==> src/rtl/tpu_ctrl_pkg.sv <==
// Shared definitions for the multi-tile systolic-array controller:
// one-hot state bit indices, state width and the skew-drain length helper.
package tpu_ctrl_pkg;

  localparam int STATE_W   = 6;
  localparam int S_IDLE    = 0;
  localparam int S_LOAD    = 1;
  localparam int S_STREAM  = 2;
  localparam int S_TAIL    = 3;
  localparam int S_IMG2COL = 4;
  localparam int S_END     = 5;

  typedef logic [STATE_W-1:0] state_t;

  // Cycles for the last activation to leave an n x n skewed array.
  function automatic int tail_cycles(input int n);
    return 2 * n - 1;
  endfunction

endpackage

==> src/rtl/tpu_tile_controller_if.sv <==
// Host/array-side bundle of the tile controller: start/done, job config,
// param RAM read port, weight-load strobe and activation stream handshake.
interface tpu_tile_controller_if
  import tpu_ctrl_pkg::*;
#(
  parameter int ARR_N  = 8,
  parameter int TILE_W = 8,
  parameter int ADDR_W = 16,
  parameter int LEN_W  = 16
) ();

  logic                       start;
  logic [TILE_W-1:0]          cfg_tiles;
  logic [LEN_W-1:0]           cfg_stream_len;
  logic [ADDR_W-1:0]          cfg_param_base;
  logic                       cfg_img2col;
  logic                       busy;
  logic                       done;
  logic [STATE_W-1:0]         curr_state;
  logic [TILE_W-1:0]          tile_idx;
  logic                       param_cs;
  logic [ADDR_W-1:0]          param_addr;
  logic                       w_load;
  logic [$clog2(ARR_N)-1:0]   w_row;
  // Stream handshake: a vector transfers in every cycle where stream_valid
  // and stream_ready are both high at the clock edge; stream_valid never
  // depends on stream_ready and stays high until the transfer happens.
  logic                       stream_valid;
  logic                       stream_ready;
  logic                       drain;
  logic                       img2col_busy;

  modport ctrl (
    input  start, cfg_tiles, cfg_stream_len, cfg_param_base, cfg_img2col, stream_ready,
    output busy, done, curr_state, tile_idx, param_cs, param_addr, w_load, w_row,
           stream_valid, drain, img2col_busy
  );

  modport host (
    output start, cfg_tiles, cfg_stream_len, cfg_param_base, cfg_img2col, stream_ready,
    input  busy, done, curr_state, tile_idx, param_cs, param_addr, w_load, w_row,
           stream_valid, drain, img2col_busy
  );

endinterface

==> src/rtl/tpu_param_addr_gen.sv <==
// Weight-fetch address generator: base + tile*ARR_N + row, plus the
// one-cycle delayed weight-row strobe matching the RAM read latency.
module tpu_param_addr_gen #(
  parameter int ARR_N  = 8,
  parameter int TILE_W = 8,
  parameter int ADDR_W = 16
) (
  input  logic                     clk,
  input  logic                     rst,
  input  logic                     en,
  input  logic [ADDR_W-1:0]        base,
  input  logic [TILE_W-1:0]        tile,
  input  logic [$clog2(ARR_N):0]   row,
  output logic                     cs,
  output logic [ADDR_W-1:0]        addr,
  output logic                     w_load,
  output logic [$clog2(ARR_N)-1:0] w_row
);

  localparam int RW = $clog2(ARR_N);

  logic [ADDR_W-1:0] tile_off;

  // ARR_N is a power of two, so row < ARR_N is just the top bit clear.
  assign cs       = en && !row[RW];
  assign tile_off = ADDR_W'(tile) << RW;
  assign addr     = cs ? (base + tile_off + ADDR_W'(row)) : '0;

  always_ff @(posedge clk) begin
    if (rst) begin
      w_load <= 1'b0;
      w_row  <= '0;
    end else begin
      w_load <= cs;
      w_row  <= cs ? row[RW-1:0] : '0;
    end
  end

endmodule

==> src/rtl/tpu_tile_controller.sv <==
// Multi-tile systolic job sequencer: per tile [IMG2COL] -> LOAD -> STREAM -> TAIL,
// then END. IMG2COL is honoured only when TPU_CTRL_IMG2COL_EN is defined.
module tpu_tile_controller
  import tpu_ctrl_pkg::*;
#(
  parameter int ARR_N  = 8,
  parameter int TILE_W = 8,
  parameter int ADDR_W = 16,
  parameter int LEN_W  = 16
) (
  input  logic                 clk,
  input  logic                 rst,
  tpu_tile_controller_if.ctrl  bus
);

  localparam int RW    = $clog2(ARR_N);
  localparam int CNT_W = (LEN_W > 8) ? LEN_W : 8;

  localparam logic [STATE_W-1:0] ST_IDLE    = STATE_W'(1) << S_IDLE;
  localparam logic [STATE_W-1:0] ST_LOAD    = STATE_W'(1) << S_LOAD;
  localparam logic [STATE_W-1:0] ST_STREAM  = STATE_W'(1) << S_STREAM;
  localparam logic [STATE_W-1:0] ST_TAIL    = STATE_W'(1) << S_TAIL;
  localparam logic [STATE_W-1:0] ST_IMG2COL = STATE_W'(1) << S_IMG2COL;
  localparam logic [STATE_W-1:0] ST_END     = STATE_W'(1) << S_END;

  state_t             state_q, state_d;
  logic [CNT_W-1:0]   cnt_q, cnt_d;
  logic [TILE_W-1:0]  tile_q, tile_d;
  logic [TILE_W-1:0]  tiles_q;
  logic [LEN_W-1:0]   len_q;
  logic [ADDR_W-1:0]  base_q;
  logic               accept;
  logic               i2c_start;
  logic               i2c_tile;

`ifdef TPU_CTRL_IMG2COL_EN
  logic img2col_q;

  always_ff @(posedge clk) begin
    if (rst)         img2col_q <= 1'b0;
    else if (accept) img2col_q <= bus.cfg_img2col;
  end

  assign i2c_start        = bus.cfg_img2col;
  assign i2c_tile         = img2col_q;
  assign bus.img2col_busy = state_q[S_IMG2COL];
`else
  logic unused_cfg_img2col;

  assign unused_cfg_img2col = bus.cfg_img2col;
  assign i2c_start          = 1'b0;
  assign i2c_tile           = 1'b0;
  assign bus.img2col_busy   = 1'b0;
`endif

  always_comb begin
    state_d = state_q;
    cnt_d   = cnt_q;
    tile_d  = tile_q;
    accept  = 1'b0;
    if (!$onehot(state_q)) begin
      state_d = ST_IDLE;
      cnt_d   = '0;
      tile_d  = '0;
    end else if (state_q[S_IDLE]) begin
      if (bus.start) begin
        accept = 1'b1;
        tile_d = '0;
        cnt_d  = '0;
        if (bus.cfg_tiles == '0) state_d = ST_END;
        else if (i2c_start)      state_d = ST_IMG2COL;
        else                     state_d = ST_LOAD;
      end
    end else if (state_q[S_IMG2COL]) begin
      if (cnt_q == CNT_W'(ARR_N - 1)) begin
        state_d = ST_LOAD;
        cnt_d   = '0;
      end else begin
        cnt_d = cnt_q + CNT_W'(1);
      end
    end else if (state_q[S_LOAD]) begin
      // ARR_N read cycles plus one more to catch the last RAM word.
      if (cnt_q == CNT_W'(ARR_N)) begin
        state_d = ST_STREAM;
        cnt_d   = '0;
      end else begin
        cnt_d = cnt_q + CNT_W'(1);
      end
    end else if (state_q[S_STREAM]) begin
      if (len_q == '0) begin
        state_d = ST_TAIL;
        cnt_d   = '0;
      end else if (bus.stream_ready) begin
        if (cnt_q + CNT_W'(1) == CNT_W'(len_q)) begin
          state_d = ST_TAIL;
          cnt_d   = '0;
        end else begin
          cnt_d = cnt_q + CNT_W'(1);
        end
      end
    end else if (state_q[S_TAIL]) begin
      if (cnt_q == CNT_W'(tail_cycles(ARR_N) - 1)) begin
        cnt_d = '0;
        if (tile_q == tiles_q - TILE_W'(1)) begin
          state_d = ST_END;
        end else begin
          tile_d  = tile_q + TILE_W'(1);
          state_d = i2c_tile ? ST_IMG2COL : ST_LOAD;
        end
      end else begin
        cnt_d = cnt_q + CNT_W'(1);
      end
    end else begin
      state_d = ST_IDLE;
    end
  end

  always_ff @(posedge clk) begin
    if (rst) begin
      state_q <= ST_IDLE;
      cnt_q   <= '0;
      tile_q  <= '0;
      tiles_q <= '0;
      len_q   <= '0;
      base_q  <= '0;
    end else begin
      state_q <= state_d;
      cnt_q   <= cnt_d;
      tile_q  <= tile_d;
      if (accept) begin
        tiles_q <= bus.cfg_tiles;
        len_q   <= bus.cfg_stream_len;
        base_q  <= bus.cfg_param_base;
      end
    end
  end

  tpu_param_addr_gen #(
    .ARR_N  (ARR_N),
    .TILE_W (TILE_W),
    .ADDR_W (ADDR_W)
  ) u_addr_gen (
    .clk    (clk),
    .rst    (rst),
    .en     (state_q[S_LOAD]),
    .base   (base_q),
    .tile   (tile_q),
    .row    (cnt_q[RW:0]),
    .cs     (bus.param_cs),
    .addr   (bus.param_addr),
    .w_load (bus.w_load),
    .w_row  (bus.w_row)
  );

  assign bus.busy         = !state_q[S_IDLE];
  assign bus.done         = state_q[S_END];
  assign bus.curr_state   = state_q;
  assign bus.tile_idx     = tile_q;
  assign bus.stream_valid = state_q[S_STREAM] && (len_q != '0);
  assign bus.drain        = state_q[S_TAIL];

endmodule

==> src/flat_wrapper.sv <==
// flat-port wrapper written by rule: the top's interface ports become plain ports
module tpu_tile_controller_flat import tpu_ctrl_pkg::*;
#(
  parameter int ARR_N  = 8,
  parameter int TILE_W = 8,
  parameter int ADDR_W = 16,
  parameter int LEN_W  = 16
)
  (clk, rst, bus_start, bus_cfg_tiles, bus_cfg_stream_len, bus_cfg_param_base, bus_cfg_img2col, bus_stream_ready, bus_busy, bus_done, bus_curr_state, bus_tile_idx, bus_param_cs, bus_param_addr, bus_w_load, bus_w_row, bus_stream_valid, bus_drain, bus_img2col_busy);
  tpu_tile_controller_if #(.ARR_N(ARR_N), .TILE_W(TILE_W), .ADDR_W(ADDR_W), .LEN_W(LEN_W)) bus_i ();
  input  logic clk;
  input  logic rst;
  input wire logic [$bits(bus_i.start)-1:0] bus_start;
  input wire logic [$bits(bus_i.cfg_tiles)-1:0] bus_cfg_tiles;
  input wire logic [$bits(bus_i.cfg_stream_len)-1:0] bus_cfg_stream_len;
  input wire logic [$bits(bus_i.cfg_param_base)-1:0] bus_cfg_param_base;
  input wire logic [$bits(bus_i.cfg_img2col)-1:0] bus_cfg_img2col;
  input wire logic [$bits(bus_i.stream_ready)-1:0] bus_stream_ready;
  output wire logic [$bits(bus_i.busy)-1:0] bus_busy;
  output wire logic [$bits(bus_i.done)-1:0] bus_done;
  output wire logic [$bits(bus_i.curr_state)-1:0] bus_curr_state;
  output wire logic [$bits(bus_i.tile_idx)-1:0] bus_tile_idx;
  output wire logic [$bits(bus_i.param_cs)-1:0] bus_param_cs;
  output wire logic [$bits(bus_i.param_addr)-1:0] bus_param_addr;
  output wire logic [$bits(bus_i.w_load)-1:0] bus_w_load;
  output wire logic [$bits(bus_i.w_row)-1:0] bus_w_row;
  output wire logic [$bits(bus_i.stream_valid)-1:0] bus_stream_valid;
  output wire logic [$bits(bus_i.drain)-1:0] bus_drain;
  output wire logic [$bits(bus_i.img2col_busy)-1:0] bus_img2col_busy;
  assign bus_i.start = bus_start;
  assign bus_i.cfg_tiles = bus_cfg_tiles;
  assign bus_i.cfg_stream_len = bus_cfg_stream_len;
  assign bus_i.cfg_param_base = bus_cfg_param_base;
  assign bus_i.cfg_img2col = bus_cfg_img2col;
  assign bus_i.stream_ready = bus_stream_ready;
  assign bus_busy = bus_i.busy;
  assign bus_done = bus_i.done;
  assign bus_curr_state = bus_i.curr_state;
  assign bus_tile_idx = bus_i.tile_idx;
  assign bus_param_cs = bus_i.param_cs;
  assign bus_param_addr = bus_i.param_addr;
  assign bus_w_load = bus_i.w_load;
  assign bus_w_row = bus_i.w_row;
  assign bus_stream_valid = bus_i.stream_valid;
  assign bus_drain = bus_i.drain;
  assign bus_img2col_busy = bus_i.img2col_busy;
  tpu_tile_controller #(.ARR_N(ARR_N), .TILE_W(TILE_W), .ADDR_W(ADDR_W), .LEN_W(LEN_W)) u_core (.clk(clk), .rst(rst), .bus(bus_i));
endmodule
==> config.mk <==
export PLATFORM = ihp-sg13g2
export DESIGN_NAME = tpu_tile_controller_flat
export DESIGN_NICKNAME = d
export VERILOG_FILES = /design/src/rtl/tpu_ctrl_pkg.sv /design/src/rtl/tpu_tile_controller_if.sv /design/src/rtl/tpu_param_addr_gen.sv /design/src/rtl/tpu_tile_controller.sv /design/src/flat_wrapper.sv
export SDC_FILE = /design/constraint.sdc
export NUM_CORES = 1
export LEC_CHECK = 0
export BUFFER_PORTS_ARGS = -buffer_cell sg13g2_buf_2
export CAP_MARGIN = 0
export CELL_PAD_IN_SITES_DETAIL_PLACEMENT = 0
export CELL_PAD_IN_SITES_GLOBAL_PLACEMENT = 1
export CORE_AREA = 18 18 189 192
export CTS_BUF_LIST = sg13g2_buf_2
export DETAILED_ROUTE_END_ITERATION = 16
export DIE_AREA = 0 0 207 210
export GPL_TIMING_DRIVEN = 0
export PLACE_DENSITY_LB_ADDON = 0.1
export SYNTH_ARGS = -nofsm -noshare
export SYNTH_HDL_FRONTEND = slang
export SYNTH_HIERARCHICAL = 1
export SYNTH_SLANG_ARGS = --single-unit
==> constraint.sdc <==
create_clock -name clk -period 1.9 [get_ports clk]
set_clock_uncertainty 0.05 [all_clocks]
set_input_delay 0.285 -clock clk [delete_from_list [all_inputs] [get_ports clk]]
set_output_delay 0.285 -clock clk [all_outputs]
set_load 0.05 [all_outputs]
* After elaboration in Yosys (flattened, before gate mapping)
Index checks and enable logic that the tools add are counted.
** Storage, ports and cells
- Register bits after elaboration :: 74
- Output and inout bits :: 40
** Operators by class
- $add $sub $neg :: 10
- Eq/ne operators :: 16
- Multiplexer cells :: 38
- Bitwise logic cells :: 2
- Reductions and logical operators :: 18
** Operators by type and width (number)
- 16-bit two-way mux :: 13
- 6-bit two-way mux :: 14
- 8-bit two-way mux :: 8
- 16-bit by 4-bit equality test with 1-bit output, second input constant :: 2
- 6-bit by 5-bit != test with 1-bit output, second input constant :: 3
- 16-bit by 1-bit adder with 16-bit output, second input constant :: 1
- 16-bit by 11-bit adder with 16-bit output :: 1
- 16-bit by 4-bit adder with 16-bit output :: 1
- 16-bit equality test :: 1
- 16-bit by 3-bit equality test with 1-bit output, second input constant :: 1
- 16-bit zero test :: 1
- 16-bit nonzero test :: 1
- 8-bit by 1-bit adder with 8-bit output, second input constant :: 1
- 8-bit equality test :: 1
- 8-bit zero test :: 1
- 2-bit != test, second input constant :: 4
- 8-bit by 1-bit subtractor with 8-bit output, second input constant :: 1
- 7-bit AND reduction :: 1
- 1-bit by 1-bit adder with 2-bit output :: 3
- 3-bit adder :: 2
- 3-bit AND reduction :: 2
- 6-bit AND reduction :: 1
- 5-bit AND reduction :: 1
- 5-bit nonzero test :: 1
- other kinds (11) :: 18

* Depth between registers and ports, before layout
Gate-level depths: netlist of run 1.
- Depth after elaboration :: 9
- Gate-level depth with buffers :: 12
- Depth with buffers taken out :: 9

* Modules after synthesis
Netlist of run 1, hierarchy kept.
** By module, submodules not included
- tpu_tile_controller :: times used 1, cells each 520, area an instance 8139.2 µm², sequential area each 3429.2 µm²
- tpu_param_addr_gen :: times used 1, cells each 167, area an instance 1872.3 µm², sequential area each 196.0 µm²

* Worst setup path before layout of run 1
OpenSTA, ideal clock, no wires.
- Path kind :: register -> output
- From :: register u_core.tile_q[5] (netlist: u_core/bus.tile_idx[5])
- To :: output port bus_param_addr[12]
- Arrival time :: 1961 ps
- Required time :: 1565 ps
- Setup slack :: -396 ps
- Cell stages (with the launch flop) :: 9
- Buffers on the path :: 0
- Cells stage by stage :: dfrbpq_1 > xor2_1 > mux2_1 > a22oi_1 > o21ai_1 > or3_1 > a22oi_1 > nor4_2 > nor3_1
** Between the ends
- Longest elaborated chain between the ends :: 3
** Ends and longest elaborated chain
- start: declaration :: line tpu_tile_controller.sv:28 : logic [TILE_W-1:0] tile_q, tile_d;
- start signal: assignment :: line tpu_tile_controller.sv:129 : tile_q <= tile_d;
- 16-bit by 11-bit adder with 16-bit output :: line tpu_param_addr_gen.sv:27 : assign addr = cs ? (base + tile_off + ADDR_W'(row)) : '0;
- 16-bit by 4-bit adder with 16-bit output :: line tpu_param_addr_gen.sv:27
- 16-bit two-way mux :: line tpu_param_addr_gen.sv:27
- end: declaration :: line flat_wrapper.sv:24 : output wire logic [$bits(bus_i.param_addr)-1:0] bus_param_addr;
No other way between the ends.

* Worst setup path in the final report of run 1
- From :: register u_core.base_q[0]
- To :: output port bus_param_addr[15]
** Between the ends
- Longest elaborated chain between the ends :: 3
** Ends and longest elaborated chain
- start: declaration :: line tpu_tile_controller.sv:31 : logic [ADDR_W-1:0] base_q;
- start signal: assignment :: line tpu_tile_controller.sv:133 : base_q <= bus.cfg_param_base;
- 16-bit by 11-bit adder with 16-bit output :: line tpu_param_addr_gen.sv:27
- 16-bit by 4-bit adder with 16-bit output :: line tpu_param_addr_gen.sv:27
- 16-bit two-way mux :: line tpu_param_addr_gen.sv:27
No other way between the ends.

==> results of run 1 <==
[metrics by stage]
stage	hold slack (ps)	setup WS (ps)
after floorplan	258	-143
after global placement	289	-459
after detailed placement	294	-926
after CTS	79.5	-566
after global routing	29.5	-725
final	107	-544
[layer usage]
layer	part of all wire (%)	GRT usage (%)	up-vias
Metal5	0	0	-
Metal4	2.4	0.0399	0
Metal3	47	12.9	121
Metal2	51	18.0	2515
Metal1	-	-	2906
[cell families (layout without fill, tap and decap cells)]
kind of cell           count (synthesis)  in the layout  synth area share (%)
XOR/XNOR                              50             50                  7.25
flip-flops                            74             74                  36.2
other                                  3             75                 0.217
AND/OR/NAND/NOR                      306            306                  27.9
multiplexers                          49             49                  8.88
buffers and inverters                 79            289                  6.43
AO/OA/AOI/OAI                        126            126                  13.1
[final cells by class]
class	instances	share of cell area (%)
multi-input cells	531	45.9
flip-flops and latches	74	28.2
repair buffers	184	15.1
tie cells	75	4.20
plain buffers	40	3.12
clock buffers	26	1.82
inverters	33	1.39
clock inverters	6	0.252
[cell usage after synthesis, types with 13 or more instances]
master	n	area, um^2
sg13g2_a21o_1	17	216
sg13g2_a21oi_1	33	299
sg13g2_a221oi_1	14	203
sg13g2_and2_1	56	508
sg13g2_buf_1	31	225
sg13g2_dfrbpq_1	74	3630
sg13g2_inv_1	33	180
sg13g2_mux2_1	49	889
sg13g2_nand2_1	37	269
sg13g2_nand2b_1	15	136
sg13g2_nand3_1	28	254
sg13g2_nand4_1	17	185
sg13g2_nor2_1	65	472
sg13g2_nor3_1	21	191
sg13g2_nor4_1	14	152
sg13g2_o21ai_1	50	454
sg13g2_or2_1	13	118
sg13g2_xnor2_1	33	479
sg13g2_xor2_1	17	247
[report_power, final]
| part | internal [uW] | switching [uW] | total [uW] |
|---|---|---|---|
| Combinational | 936 | 949 | 1880 |
| Sequential | 2390 | 168 | 2560 |
| Clock | 274 | 417 | 691 |
| Total | 3600 | 1530 | 5130 |
[flip-flops by register name, indices dropped and copies added, names as in the netlist]
register,flops
u_core/bus.tile_idx,8
u_core/len_q,16
u_core/u_addr_gen/w_load,1
u_core/u_addr_gen/w_row,3
u_core/base_q,16
u_core/tiles_q,8
u_core/bus.curr_state,6
u_core/cnt_q,16
[what timing repair did]
item	in CTS	in global routing
endpoints found under the hold margin	0	0
resized for setup	98	48
hold buffers	0	0
setup buffers	55	26
pin swaps	48	49
endpoints found under the setup margin	69	69
[tightest hold or removal path: cells and delay by family]
family	cells	cell delay [ps]
AND/OR/NAND/NOR	1	70
multiplexers	1	110
buffers and inverters	1	60
[worst paths after layout]
kind	from	to	slack, ps	cells past startpoint
worst min register to register	u_core/cnt_q[2]	u_core/u_addr_gen/w_row[2]	290	1
worst max register to register	u_core/cnt_q[0]	u_core/cnt_q[7]	-130	16
worst max-delay path	u_core/base_q[0]	bus_param_addr[15]	-540	12
worst min-delay path	bus_cfg_tiles[1]	u_core/tiles_q[1]	110	3
[cell usage in the layout (no fill, tap or decap), drive strengths merged]
cell type  netlist  final
a21o            17     17
a21oi           35     35
a221oi          14     14
a22oi           10     10
and2            56     56
and3             4      4
and4             1      1
buf             46    250
dfrbpq          74     74
inv             33     39
mux2            49     49
nand2           37     37
nand2b          15     15
nand3           28     28
nand3b           8      8
nand4           17     17
nor2            65     65
nor2b           11     11
nor3            22     22
nor4            17     17
o21ai           50     50
or2             13     13
or3              7      7
or4              5      5
tiehi            2     74
tielo            1      1
xnor2           33     33
xor2            17     17
==> results.rst, run 1 <==
.. list-table::
   :header-rows: 1

   * - Metric
     - Value
   * - Status
     - complete, but fails checks
   * - Violations in the final reports
     - fanout limit, setup timing
   * - Post-synthesis instance total
     - 687
   * - Number of global-route vias before repair
     - 5,641
   * - Post-route fraction of the period consumed by the critical path
     - 129%
   * - Area taken by multi-input logic gates
     - 5940 um^2
   * - Synthesized area
     - 10,000 um^2
   * - TritonCTS clock tree
     - done
   * - Worst hold-check path type
     - in -> reg
   * - CP Capture Type
     - primary output
   * - Clock root buffer
     - sg13g2_buf_2
   * - Number of levels in the clock H-tree
     - 4
   * - Synthesized area per cell
     - 14.6 um^2
   * - Cell count after placement
     - 874
   * - Leak Pwr
     - 1.05 uW
   * - Number of vias in the routed layout
     - 5,542
   * - Crit Path Class
     - reg -> out
   * - Synth warn
     - 5
   * - Number of max-slew violations in the final report
     - 0
   * - Seq cells post-synth
     - 74
   * - Number of inserted diodes
     - 0
   * - Sequential element share of the synthesized area
     - 36.2%
   * - Fin cells
     - 969
   * - FILL cells
     - 1,859
   * - Worst Max-Slew Pin Slew
     - 264 ps
   * - GPL Wtd Cong
     - 0.502
   * - Number of setup violations in the final report
     - 28
   * - Final Net Count
     - 1,001
   * - Final core utilization
     - 44.7%
   * - Fin area
     - 12,900 um^2
   * - Crit path largest cell delay
     - 220 ps
   * - Critical Path AT
     - 2110 ps
   * - Kind of start point of the critical path
     - register
   * - Max cap viols
     - 0
   * - Cell Pwr Density
     - 396 nW/um^2
   * - Required time at the endpoint of the critical path
     - 1560 ps
   * - Highest achievable clock rate
     - 409 MHz
   * - Pin count of the biggest net entering global routing
     - 17
   * - Number of max-fanout violations in the final report
     - 1
   * - Slowest cell on the critical path
     - sg13g2_a221oi_1
   * - Clock latency on the worst-skew pair
     - 380 ps
   * - Area of the placeable core
     - 29,000 um^2
   * - Primary flip-flop cell chosen by synthesis mapping
     - sg13g2_dfrbpq_1
   * - Count of inserted tapcells
     - 0
   * - Bufs on Longest Clock Path
     - 2
   * - Share of post-route cells with drive strength above 1
     - 23.6%
   * - CTS clk-pin slew, worst paths
     - 90 ps
   * - Routed wl Metal4
     - 598 um
   * - Slack of the critical path
     - -544 ps
   * - Count of input and output buffers
     - 82
   * - CP Cell Sequence
     - a21o_1 > a221oi_1 > a21o_1 > a221oi_1 > or2_1 > buf_8 > a22oi_1 > buf_1 > nor4_2 > xnor2_1 > nor2_2 > buf_8
   * - Number of rows created at floorplan
     - 45
   * - Area growth from synthesis to layout
     - 29.3%
   * - Antenna violations before repair
     - 0
   * - IR Drop Worst-Case VDD
     - 4.21 mV
   * - Largest fanout on the critical path
     - 4
   * - Antenna Violating Nets Remaining
     - 0
   * - Endpoints failing hold
     - 0
   * - Total negative slack
     - -6380 ps
   * - Clock net sink count
     - 74
   * - Detailed-route wire length per cell
     - 25.5 um
   * - Placed Area
     - 11,600 um^2
   * - Total detailed-routing wirelength
     - 24,700 um
   * - Footprint of the flip-flops and latches
     - 3650 um^2
   * - Die footprint
     - 43,500 um^2
   * - Initial standard-cell utilization of the core
     - 34.5%
   * - Sum of internal, switching and leakage power
     - 5130 uW
   * - Global-route usage over all layers
     - 7.63%
   * - GR Overflow Total
     - 0
   * - Buf+Inv Stages, Crit Path
     - 3
   * - Post-layout minimum cycle time
     - 2440 ps
   * - Width of the die
     - 207 um
   * - Count of distinct cell types in the synthesized netlist
     - 35
   * - Cell family with most CP delay
     - compound AO/OA/AOI/OAI gates
   * - Relative slew slack
     - 89.5%
   * - DRC marker count from the first detailed-route iteration
     - 270
   * - Total half-perimeter wirelength after legalization and detailed placement
     - 19,000 um
   * - Via density per instance
     - 5.72
   * - Wire length on Metal2
     - 12,500 um
   * - Unrepaired setup endpoints after global routing
     - true
   * - Total DRC errors in the routed layout
     - 0
   * - Die Y-Extent
     - 210 um
   * - Number of ports placed on the die boundary
     - 85
   * - Total CTS buffers
     - 17
   * - First-pass iteration count of the detailed router
     - 4
   * - Metal3 WL
     - 11,600 um
   * - First-pass GRT wire length
     - 38,100 um
Power figures use the tool's default switching activity.
==> run 2: changes to the inputs <==
- CORE_AREA: 18 18 189 192 -> 22 22 193 196
- DIE_AREA: 0 0 207 210 -> 0 0 215 218
- TNS_END_PERCENT: not set -> 5
==> run 2 against run 1 <==
The flow still finishes with violations (fanout limit, setup timing). Critical endpoint is now bus_param_addr[14]. Clock-buffer cell count did not move. Largest cell class unchanged. Worst hold slack got worse by 24 ps. Sequential cell count did not move. Highest routed layer unchanged. Non-clock buffer count rose by 6. Global-route usage fell by 0.61 points. Maximum frequency fell by 3.5%. Register-to-register slack got worse by 50 ps.
==> results.rst, run 2 (synthesized netlist as in run 1, its figures left out) <==
.. list-table::
   :header-rows: 1

   * - Metric
     - Value
   * - Required time at the endpoint of the critical path
     - 1560 ps (about the same)
   * - GR Overflow Total
     - 0 (unchanged)
   * - Largest fanout on the critical path
     - 8 (+4)
   * - CP Capture Type
     - primary output
   * - Critical Path AT
     - 2200 ps (+90 ps)
   * - Status
     - complete, but fails checks
   * - Detailed-route wire length per cell
     - 25.4 um (-0.39%)
   * - Number of max-slew violations in the final report
     - 0 (unchanged)
   * - Post-layout minimum cycle time
     - 2530 ps (+89.7 ps)
   * - Number of ports placed on the die boundary
     - 85 (unchanged)
   * - IR Drop Worst-Case VDD
     - 5.96 mV (+41%)
   * - Violations in the final reports
     - fanout limit, setup timing
   * - Number of rows created at floorplan
     - 45 (unchanged)
   * - Start point of the worst min-delay path
     - rst
   * - Total CTS buffers
     - 17 (unchanged)
   * - Worst hold-check slack
     - 83.2 ps (-24.3 ps)
   * - Pin count of the biggest net entering global routing
     - 17 (unchanged)
   * - Die footprint
     - 46,900 um^2 (+7.8%)
   * - Registers with the highest flip-flop counts
     - u_core/base_q x16, u_core/cnt_q x16, u_core/len_q x16
   * - Initial standard-cell utilization of the core
     - 34.4% (-0.097 points)
   * - Most common cell after layout, fill and taps aside
     - sg13g2_buf_2
   * - Via density per instance
     - 5.69 (-0.56%)
   * - Final Net Count
     - 1,007 (+0.60%)
   * - Startpoint of the most critical setup path
     - u_core/bus.tile_idx[0]
   * - Slack of the critical path
     - -633 ps (-89.7 ps)
   * - Post-route fraction of the period consumed by the critical path
     - 133% (+4.7 points)
   * - Highest achievable clock rate
     - 395 MHz (-3.5%)
   * - Crit Path Class
     - reg -> out
   * - Bufs on Longest Clock Path
     - 2 (unchanged)
   * - Count of input and output buffers
     - 82 (unchanged)
   * - Die Y-Extent
     - 218 um (+3.8%)
   * - Worst hold-check path type
     - in -> reg
   * - Number of vias in the routed layout
     - 5,545 (+0.054%)
   * - Footprint of the flip-flops and latches
     - 3650 um^2 (about the same)
   * - First-pass GRT wire length
     - 37,200 um (-2.1%)
   * - Total half-perimeter wirelength after legalization and detailed placement
     - 19,000 um (about the same)
   * - CTS clk-pin slew, worst paths
     - 70 ps (-20 ps)
   * - Global-route usage over all layers
     - 7.03% (-0.61 points)
   * - Area taken by multi-input logic gates
     - 5880 um^2 (-0.95%)
   * - Antenna Violating Nets Remaining
     - 0 (unchanged)
   * - Antenna violations before repair
     - 0 (unchanged)
   * - Kind of start point of the critical path
     - register
   * - Top library cells by usage in the layout, fill and taps aside
     - sg13g2_buf_2, sg13g2_buf_1, sg13g2_tiehi, sg13g2_nor2_1, sg13g2_dfrbpq_1
   * - Share of post-route cells with drive strength above 1
     - 21.4% (-2.2 points)
   * - Leak Pwr
     - 1.06 uW (+0.61%)
   * - Worst reg2reg path startpoint
     - u_core/cnt_q[0]
   * - Relative slew slack
     - 88.9% (-0.61 points)
   * - TritonCTS clock tree
     - done
   * - Total DRC errors in the routed layout
     - 0 (unchanged)
   * - Number of setup violations in the final report
     - 29 (+3.6%)
   * - Clock root buffer
     - sg13g2_buf_2
   * - Cell count after placement
     - 874 (unchanged)
   * - Unrepaired setup endpoints after global routing
     - true
   * - Max cap viols
     - 0 (unchanged)
   * - DRC marker count from the first detailed-route iteration
     - 331 (+23%)
   * - Worst Max-Slew Pin Slew
     - 279 ps (+15.4 ps)
   * - Area growth from synthesis to layout
     - 29.6%
   * - Endpoints failing hold
     - 0 (unchanged)
   * - Number of max-fanout violations in the final report
     - 1 (unchanged)
   * - Total detailed-routing wirelength
     - 24,800 um (+0.23%)
   * - Clock latency on the worst-skew pair
     - 350 ps (-30 ps)
   * - FILL cells
     - 1,868 (+0.48%)
   * - Fin area
     - 13,000 um^2 (+0.20%)
   * - Cell Pwr Density
     - 395 nW/um^2 (-0.42%)
   * - Width of the die
     - 215 um (+3.9%)
   * - Placed Area
     - 11,500 um^2 (-0.33%)
   * - GPL Wtd Cong
     - 0.490 (-2.4%)
   * - Number of levels in the clock H-tree
     - 4 (unchanged)
   * - Number of inserted diodes
     - 0 (unchanged)
   * - Clock net sink count
     - 74 (unchanged)
   * - Hold buffers post-CTS
     - 0 (unchanged)
   * - Number of global-route vias before repair
     - 5,447 (-3.4%)
   * - Count of inserted tapcells
     - 0 (unchanged)
   * - First-pass iteration count of the detailed router
     - 5 (+1)
   * - Area of the placeable core
     - 29,100 um^2 (+0.28%)
   * - Fin cells
     - 975 (+0.62%)
==> run 2: cell count changes in the layout (fill, tap and decap cells not counted), moves of 4 or more <==
cell           delta
sg13g2_buf_1     +11
sg13g2_buf_8      -4
sg13g2_buf_2      -4
sg13g2_nor2_2    -11
sg13g2_nor2_1    +11
==> run 2: final timing paths <==
check                              to  slack, ps  cells after the start
max reg2reg           u_core/cnt_q[1]       -180                     16
max                bus_param_addr[14]       -630                     15
min reg2reg           u_core/cnt_q[8]        320                      1
min          u_core/u_addr_gen/w_load         80                      2
==> run 2: metal layers <==
metal   track usage (%)  up-vias  wire length [um]
Metal4            0.216        0               802
Metal2             18.2     2483             13800
Metal1                -     2925                 -
Metal5                0        -                 0
Metal3             10.5      137             10100
==> run 2: cell type report <==
cell class	count	area share, %
tie	75	4.20
timing repair buffer	186	15.3
clock buffer	26	1.82
buffer	44	3.59
clock inverter	6	0.252
multi-input combinational	531	45.4
inverter	33	1.38
sequential	74	28.1
==> run 2: critical path, stage by stage (launching register included) <==
cell and delay [ps]:
sg13g2_dfrbpq_2 210, sg13g2_buf_8 80, sg13g2_nand2_2 60, sg13g2_a21o_1 130, sg13g2_a21o_1 120, sg13g2_a221oi_1 180
sg13g2_buf_2 140, sg13g2_or2_1 110, sg13g2_buf_8 90, sg13g2_a221oi_1 60, sg13g2_buf_2 110, sg13g2_nor4_2 180
sg13g2_buf_1 120, sg13g2_a21o_1 110, sg13g2_a21oi_2 70, sg13g2_buf_8 100
==> run 2: report_power, final <==
| group | internal (uW) | total [uW] | switching (uW) |
|---|---|---|---|
| combinational | 946 | 1890 | 944 |
| sequential | 2390 | 2560 | 167 |
| clock | 273 | 675 | 401 |
==> run 2: what timing repair did <==
action,CTS,global route
pin swaps,35,19
gates resized for setup,85,33
setup buffers,70,7
endpoints found under the hold margin,0,0
endpoints found under the setup margin,78,73
gates cloned,0,0
==> run 2: through the flow <==
step           util, %  setup slack (ps)  setup TNS [ps]  power [uW]
6_report          44.6              -633           -7360        5120
3_3_place_gp      38.9              -644          -13310        4160
5_1_grt           44.6              -803          -12480        5420
2_1_floorplan        -              -154            -738        3770
3_5_place_dp      39.7             -1110          -29590        4240
4_1_cts           43.9              -596           -6910        5100
==> run 3: changes to the inputs <==
- CORE_AREA: 22 22 193 196 -> 22 22 195 198
- CTS_CLUSTER_SIZE: not set -> 6
- DIE_AREA: 0 0 215 218 -> 0 0 217 220
- SYNTH_HIERARCHICAL: 1 -> not set
==> run 3 against run 2 <==
The run still ends with fanout limit, setup timing unresolved. Register-to-register slack got worse by 410 ps. Combinational power down 2%. Die area is 1.9% higher. Largest power group unchanged. Highest routed layer unchanged.
==> results.rst, run 3 <==
.. list-table::
   :header-rows: 1

   * - Metric
     - Value
   * - Ranking of synthesized cells by instance count
     - sg13g2_nand2_1, sg13g2_a21oi_1, sg13g2_dfrbpq_1, sg13g2_nor2_1, sg13g2_o21ai_1
   * - Antenna violations before repair
     - 0 (unchanged)
   * - Most common cell in the netlist
     - sg13g2_nand2_1
   * - Number of setup violations in the final report
     - 39 (+34%)
   * - Violations in the final reports
     - fanout limit, setup timing
   * - Metal3 WL
     - 13,100 um (+30%)
   * - Proportion of power drawn by the clock network
     - 13.6% (+0.4 points)
   * - Endpoints failing hold
     - 0 (unchanged)
   * - Post-route fraction of the period consumed by the critical path
     - 155% (+22 points)
   * - Most common cell after layout, fill and taps aside
     - sg13g2_buf_2
   * - Worst hold-check path type
     - in -> reg
   * - Crit path largest cell delay
     - 220 ps (about the same)
   * - Global-route usage over all layers
     - 7.65% (+0.63 points)
   * - CP Cell Sequence
     - buf_8 > buf_16 > xor2_1 > mux2_1 > a21o_2 > a22oi_1 > buf_1 > a221oi_1 > a221oi_1 > a21o_2 > a221oi_1 > o21ai_1 > buf_2 > a21oi_2 > mux2_1 > buf_8
   * - Slack of the critical path
     - -1050 ps (-420 ps)
   * - Number of global-route vias before repair
     - 6,073 (+11%)
   * - IR Drop Worst-Case VDD
     - 7.60 mV (+28%)
   * - Total half-perimeter wirelength after legalization and detailed placement
     - 21,600 um (+13%)
   * - Routed wl Metal4
     - 472 um (-41%)
   * - CTS clk-pin slew, worst paths
     - 70 ps (about the same)
   * - Clock net sink count
     - 74 (unchanged)
   * - Clock root buffer
     - sg13g2_buf_2
   * - Post-layout minimum cycle time
     - 2950 ps (+420 ps)
   * - Total CTS buffers
     - 17 (unchanged)
   * - Registers with the highest flip-flop counts
     - u_core.base_q x16, u_core.cnt_q x16, u_core.len_q x16
   * - Number of inserted diodes
     - 0 (unchanged)
   * - Synthesized area
     - 10,300 um^2 (+2.8%)
   * - Bufs on Longest Clock Path
     - 2 (unchanged)
   * - Cell Pwr Density
     - 374 nW/um^2 (-5.3%)
   * - Number of ports placed on the die boundary
     - 85 (unchanged)
   * - Total detailed-routing wirelength
     - 27,400 um (+11%)
   * - Die footprint
     - 47,700 um^2 (+1.9%)
   * - Count of input and output buffers
     - 81 (-1.2%)
   * - Antenna Violating Nets Remaining
     - 0 (unchanged)
   * - Primary flip-flop cell chosen by synthesis mapping
     - sg13g2_dfrbpq_1
   * - Clock latency on the worst-skew pair
     - 370 ps (+20 ps)
   * - Number of rows created at floorplan
     - 46 (+2.2%)
   * - Seq cells post-synth
     - 74 (unchanged)
   * - Fin area
     - 13,400 um^2 (+3.3%)
   * - GR Overflow Total
     - 0 (unchanged)
   * - Initial standard-cell utilization of the core
     - 34.2% (-0.20 points)
   * - Max cap viols
     - 0 (unchanged)
   * - FILL cells
     - 1,961 (+5.0%)
   * - Number of vias in the routed layout
     - 5,921 (+6.8%)
   * - Cell type with the highest occurrence count on the critical path
     - sg13g2_a221oi_1
   * - Synthesized area per cell
     - 13.2 um^2 (-9.4%)
   * - Power share of the combinational group
     - 36.8% (about the same)
   * - Width of the die
     - 217 um (+0.93%)
   * - TritonCTS clock tree
     - done
   * - Post-synthesis instance total
     - 779 (+13%)
   * - Detailed-route wire length per cell
     - 25.6 um (+0.65%)
   * - Count of inserted tapcells
     - 0 (unchanged)
   * - Switching power
     - 1640 uW (+8.5%)
   * - DRC marker count from the first detailed-route iteration
     - 216 (-35%)
   * - Part of the power in registers
     - 49.6% (-0.3 points)
   * - Cell-internal power
     - 3370 uW (-6.6%)
   * - Worst Max-Slew Pin Slew
     - 408 ps (+129 ps)
   * - Required time at the endpoint of the critical path
     - 1560 ps (about the same)
   * - Worst reg2reg path startpoint
     - u_core.cnt_q[4]
   * - Total negative slack
     - -18,030 ps (-10,670 ps)
   * - Die Y-Extent
     - 220 um (+0.92%)
   * - Largest fanout on the critical path
     - 6 (-2)
   * - Slowest cell on the critical path
     - sg13g2_dfrbpq_2
   * - Count of distinct cell types in the synthesized netlist
     - 39 (+11%)
   * - Placed Area
     - 11,900 um^2 (+3.0%)
   * - Number of levels in the clock H-tree
     - 4 (unchanged)
   * - Status
     - complete, but fails checks
   * - Area of the placeable core
     - 30,000 um^2 (+3.4%)
   * - Highest achievable clock rate
     - 339 MHz (-14%)
   * - Share of post-route cells with drive strength above 1
     - 19.8% (-1.6 points)
   * - Number of max-slew violations in the final report
     - 0 (unchanged)
   * - Top library cells by usage in the layout, fill and taps aside
     - sg13g2_buf_2, sg13g2_nand2_1, sg13g2_buf_1, sg13g2_a21oi_1, sg13g2_tiehi
   * - Number of max-fanout violations in the final report
     - 1 (unchanged)
   * - Area growth from synthesis to layout
     - 30.3%
   * - Kind of start point of the critical path
     - register
   * - First-pass GRT wire length
     - 41,100 um (+11%)
   * - Total DRC errors in the routed layout
     - 0 (unchanged)
   * - Final Net Count
     - 1,103 (+9.5%)
   * - Relative slew slack
     - 83.7% (-5.1 points)
   * - Largest cells by area after synthesis
     - sg13g2_dfrbpq_1, sg13g2_nand2_1, sg13g2_a21oi_1
   * - Switching Share
     - 32.8% (+3.2 points)
   * - Most area-hungry cell type in the Yosys netlist
     - sg13g2_dfrbpq_1
   * - Leak Pwr
     - 1.09 uW (+2.8%)
   * - Area taken by multi-input logic gates
     - 6100 um^2 (+3.6%)
   * - Pin count of the biggest net entering global routing
     - 17 (unchanged)
   * - Via density per instance
     - 5.53 (-2.8%)
   * - Critical Path AT
     - 2620 ps (+420 ps)
   * - Synth warn
     - 1 (-4)
   * - CP Capture Type
     - primary output
   * - Sequential element share of the synthesized area
     - 35.2% (-0.98 points)
   * - Unrepaired setup endpoints after global routing
     - true
   * - Footprint of the flip-flops and latches
     - 3640 um^2 (-0.20%)
   * - Start point of the worst min-delay path
     - bus_cfg_stream_len[0]
   * - Startpoint of the most critical setup path
     - u_core.bus.tile_idx[1]
   * - Crit Path Class
     - reg -> out
   * - Wire length on Metal2
     - 13,800 um (-0.60%)
   * - Area fraction of the dominant cell type after synthesis
     - 35.2% (-0.98 points)
   * - First-pass iteration count of the detailed router
     - 4 (-1)
   * - GPL Wtd Cong
     - 0.527 (+7.7%)
run 3: changes by cell type after synthesis, sizes merged, moves of 5 or more:
| cell | change |
|---|---|
| o21ai | +11 |
| nand3 | -15 |
| and2 | -27 |
| a21oi | +49 |
| inv | -11 |
| nand3b | -5 |
| a21o | +7 |
| or2 | -5 |
| nand2 | +90 |
| mux2 | -40 |
| buf | +27 |
| and3 | +9 |
run 3: power by group through the flow:
stage	clock network (uW)	registers (uW)	logic, uW
after floorplan	0	2500	1110
after global placement	0	2520	1590
after detailed placement	0	2520	1680
after CTS	715	2480	1780
after global routing	785	2500	2050
final	681	2480	1850
run 3: through the flow:
step | std cells | hold WS (ps) | setup slack (ps) | total power [uW] | utilization (%)
6_report | 1071 | 50.6 | -1050 | 5010 | 44.6
2_1_floorplan | 852 | 236 | -522 | 3620 | -
3_3_place_gp | 933 | 248 | -915 | 4110 | 38.6
3_5_place_dp | 973 | 258 | -1010 | 4210 | 39.6
5_1_grt | 1071 | 2.83 | -1320 | 5330 | 44.6
4_1_cts | 1036 | 0.924 | -1030 | 4980 | 42.5
run 3: routing by layer:
layer	global-route usage (%)	vias up	part of all wire (%)
Metal1	-	3197	-
Metal2	17.4	2654	50
Metal3	13.5	70	48
Metal4	0.103	0	1.7
Metal5	0	-	0
run 3: worst paths after layout:
path | cells after the start | slack (ps) | end
worst max-delay path | 16 | -1050 | bus_param_addr[14]
worst min-delay path | 3 | 50 | u_core.len_q[0]
worst max register to register | 14 | -590 | u_core.cnt_q[8]
worst min register to register | 2 | 270 | u_core.base_q[13]
run 3: critical path: cells and delay by family (launching register included):
| kind | cells | cell delay (ps) |
|---|---|---|
| AOI/OAI and AO/OA | 8 | 1160 |
| DFF | 1 | 220 |
| buffers and inverters | 5 | 450 |
| muxes | 2 | 340 |
| xor gates and xnor gates | 1 | 100 |
run 3: cell type report:
cell class	count	area share (%)
Inverter	22	0.947
Clock buffer	26	1.76
Multi-Input combinational cell	608	45.5
Timing Repair Buffer	191	15.8
Clock inverter	6	0.244
Tie cell	75	4.06
Sequential cell	74	27.2
Buffer	69	4.51
run 3: cell families after synthesis:
family | count (synthesis) | synth area share [%]
flip-flops | 74 | 35.2
multiplexers | 9 | 1.59
buffers and inverters | 95 | 7.21
other | 2 | 0.141
AND/OR/NAND/NOR | 359 | 30.3
XOR/XNOR | 51 | 7.19
AO/OA/AOI/OAI | 189 | 18.4
run 3: repair_timing:
action / CTS / global route
hold buffers: 0 / 29
setup buffers: 35 / 7
pin swaps: 46 / 17
setup endpoints to repair: 86 / 79
resized for setup: 95 / 24
hold endpoints to repair: 0 / 29
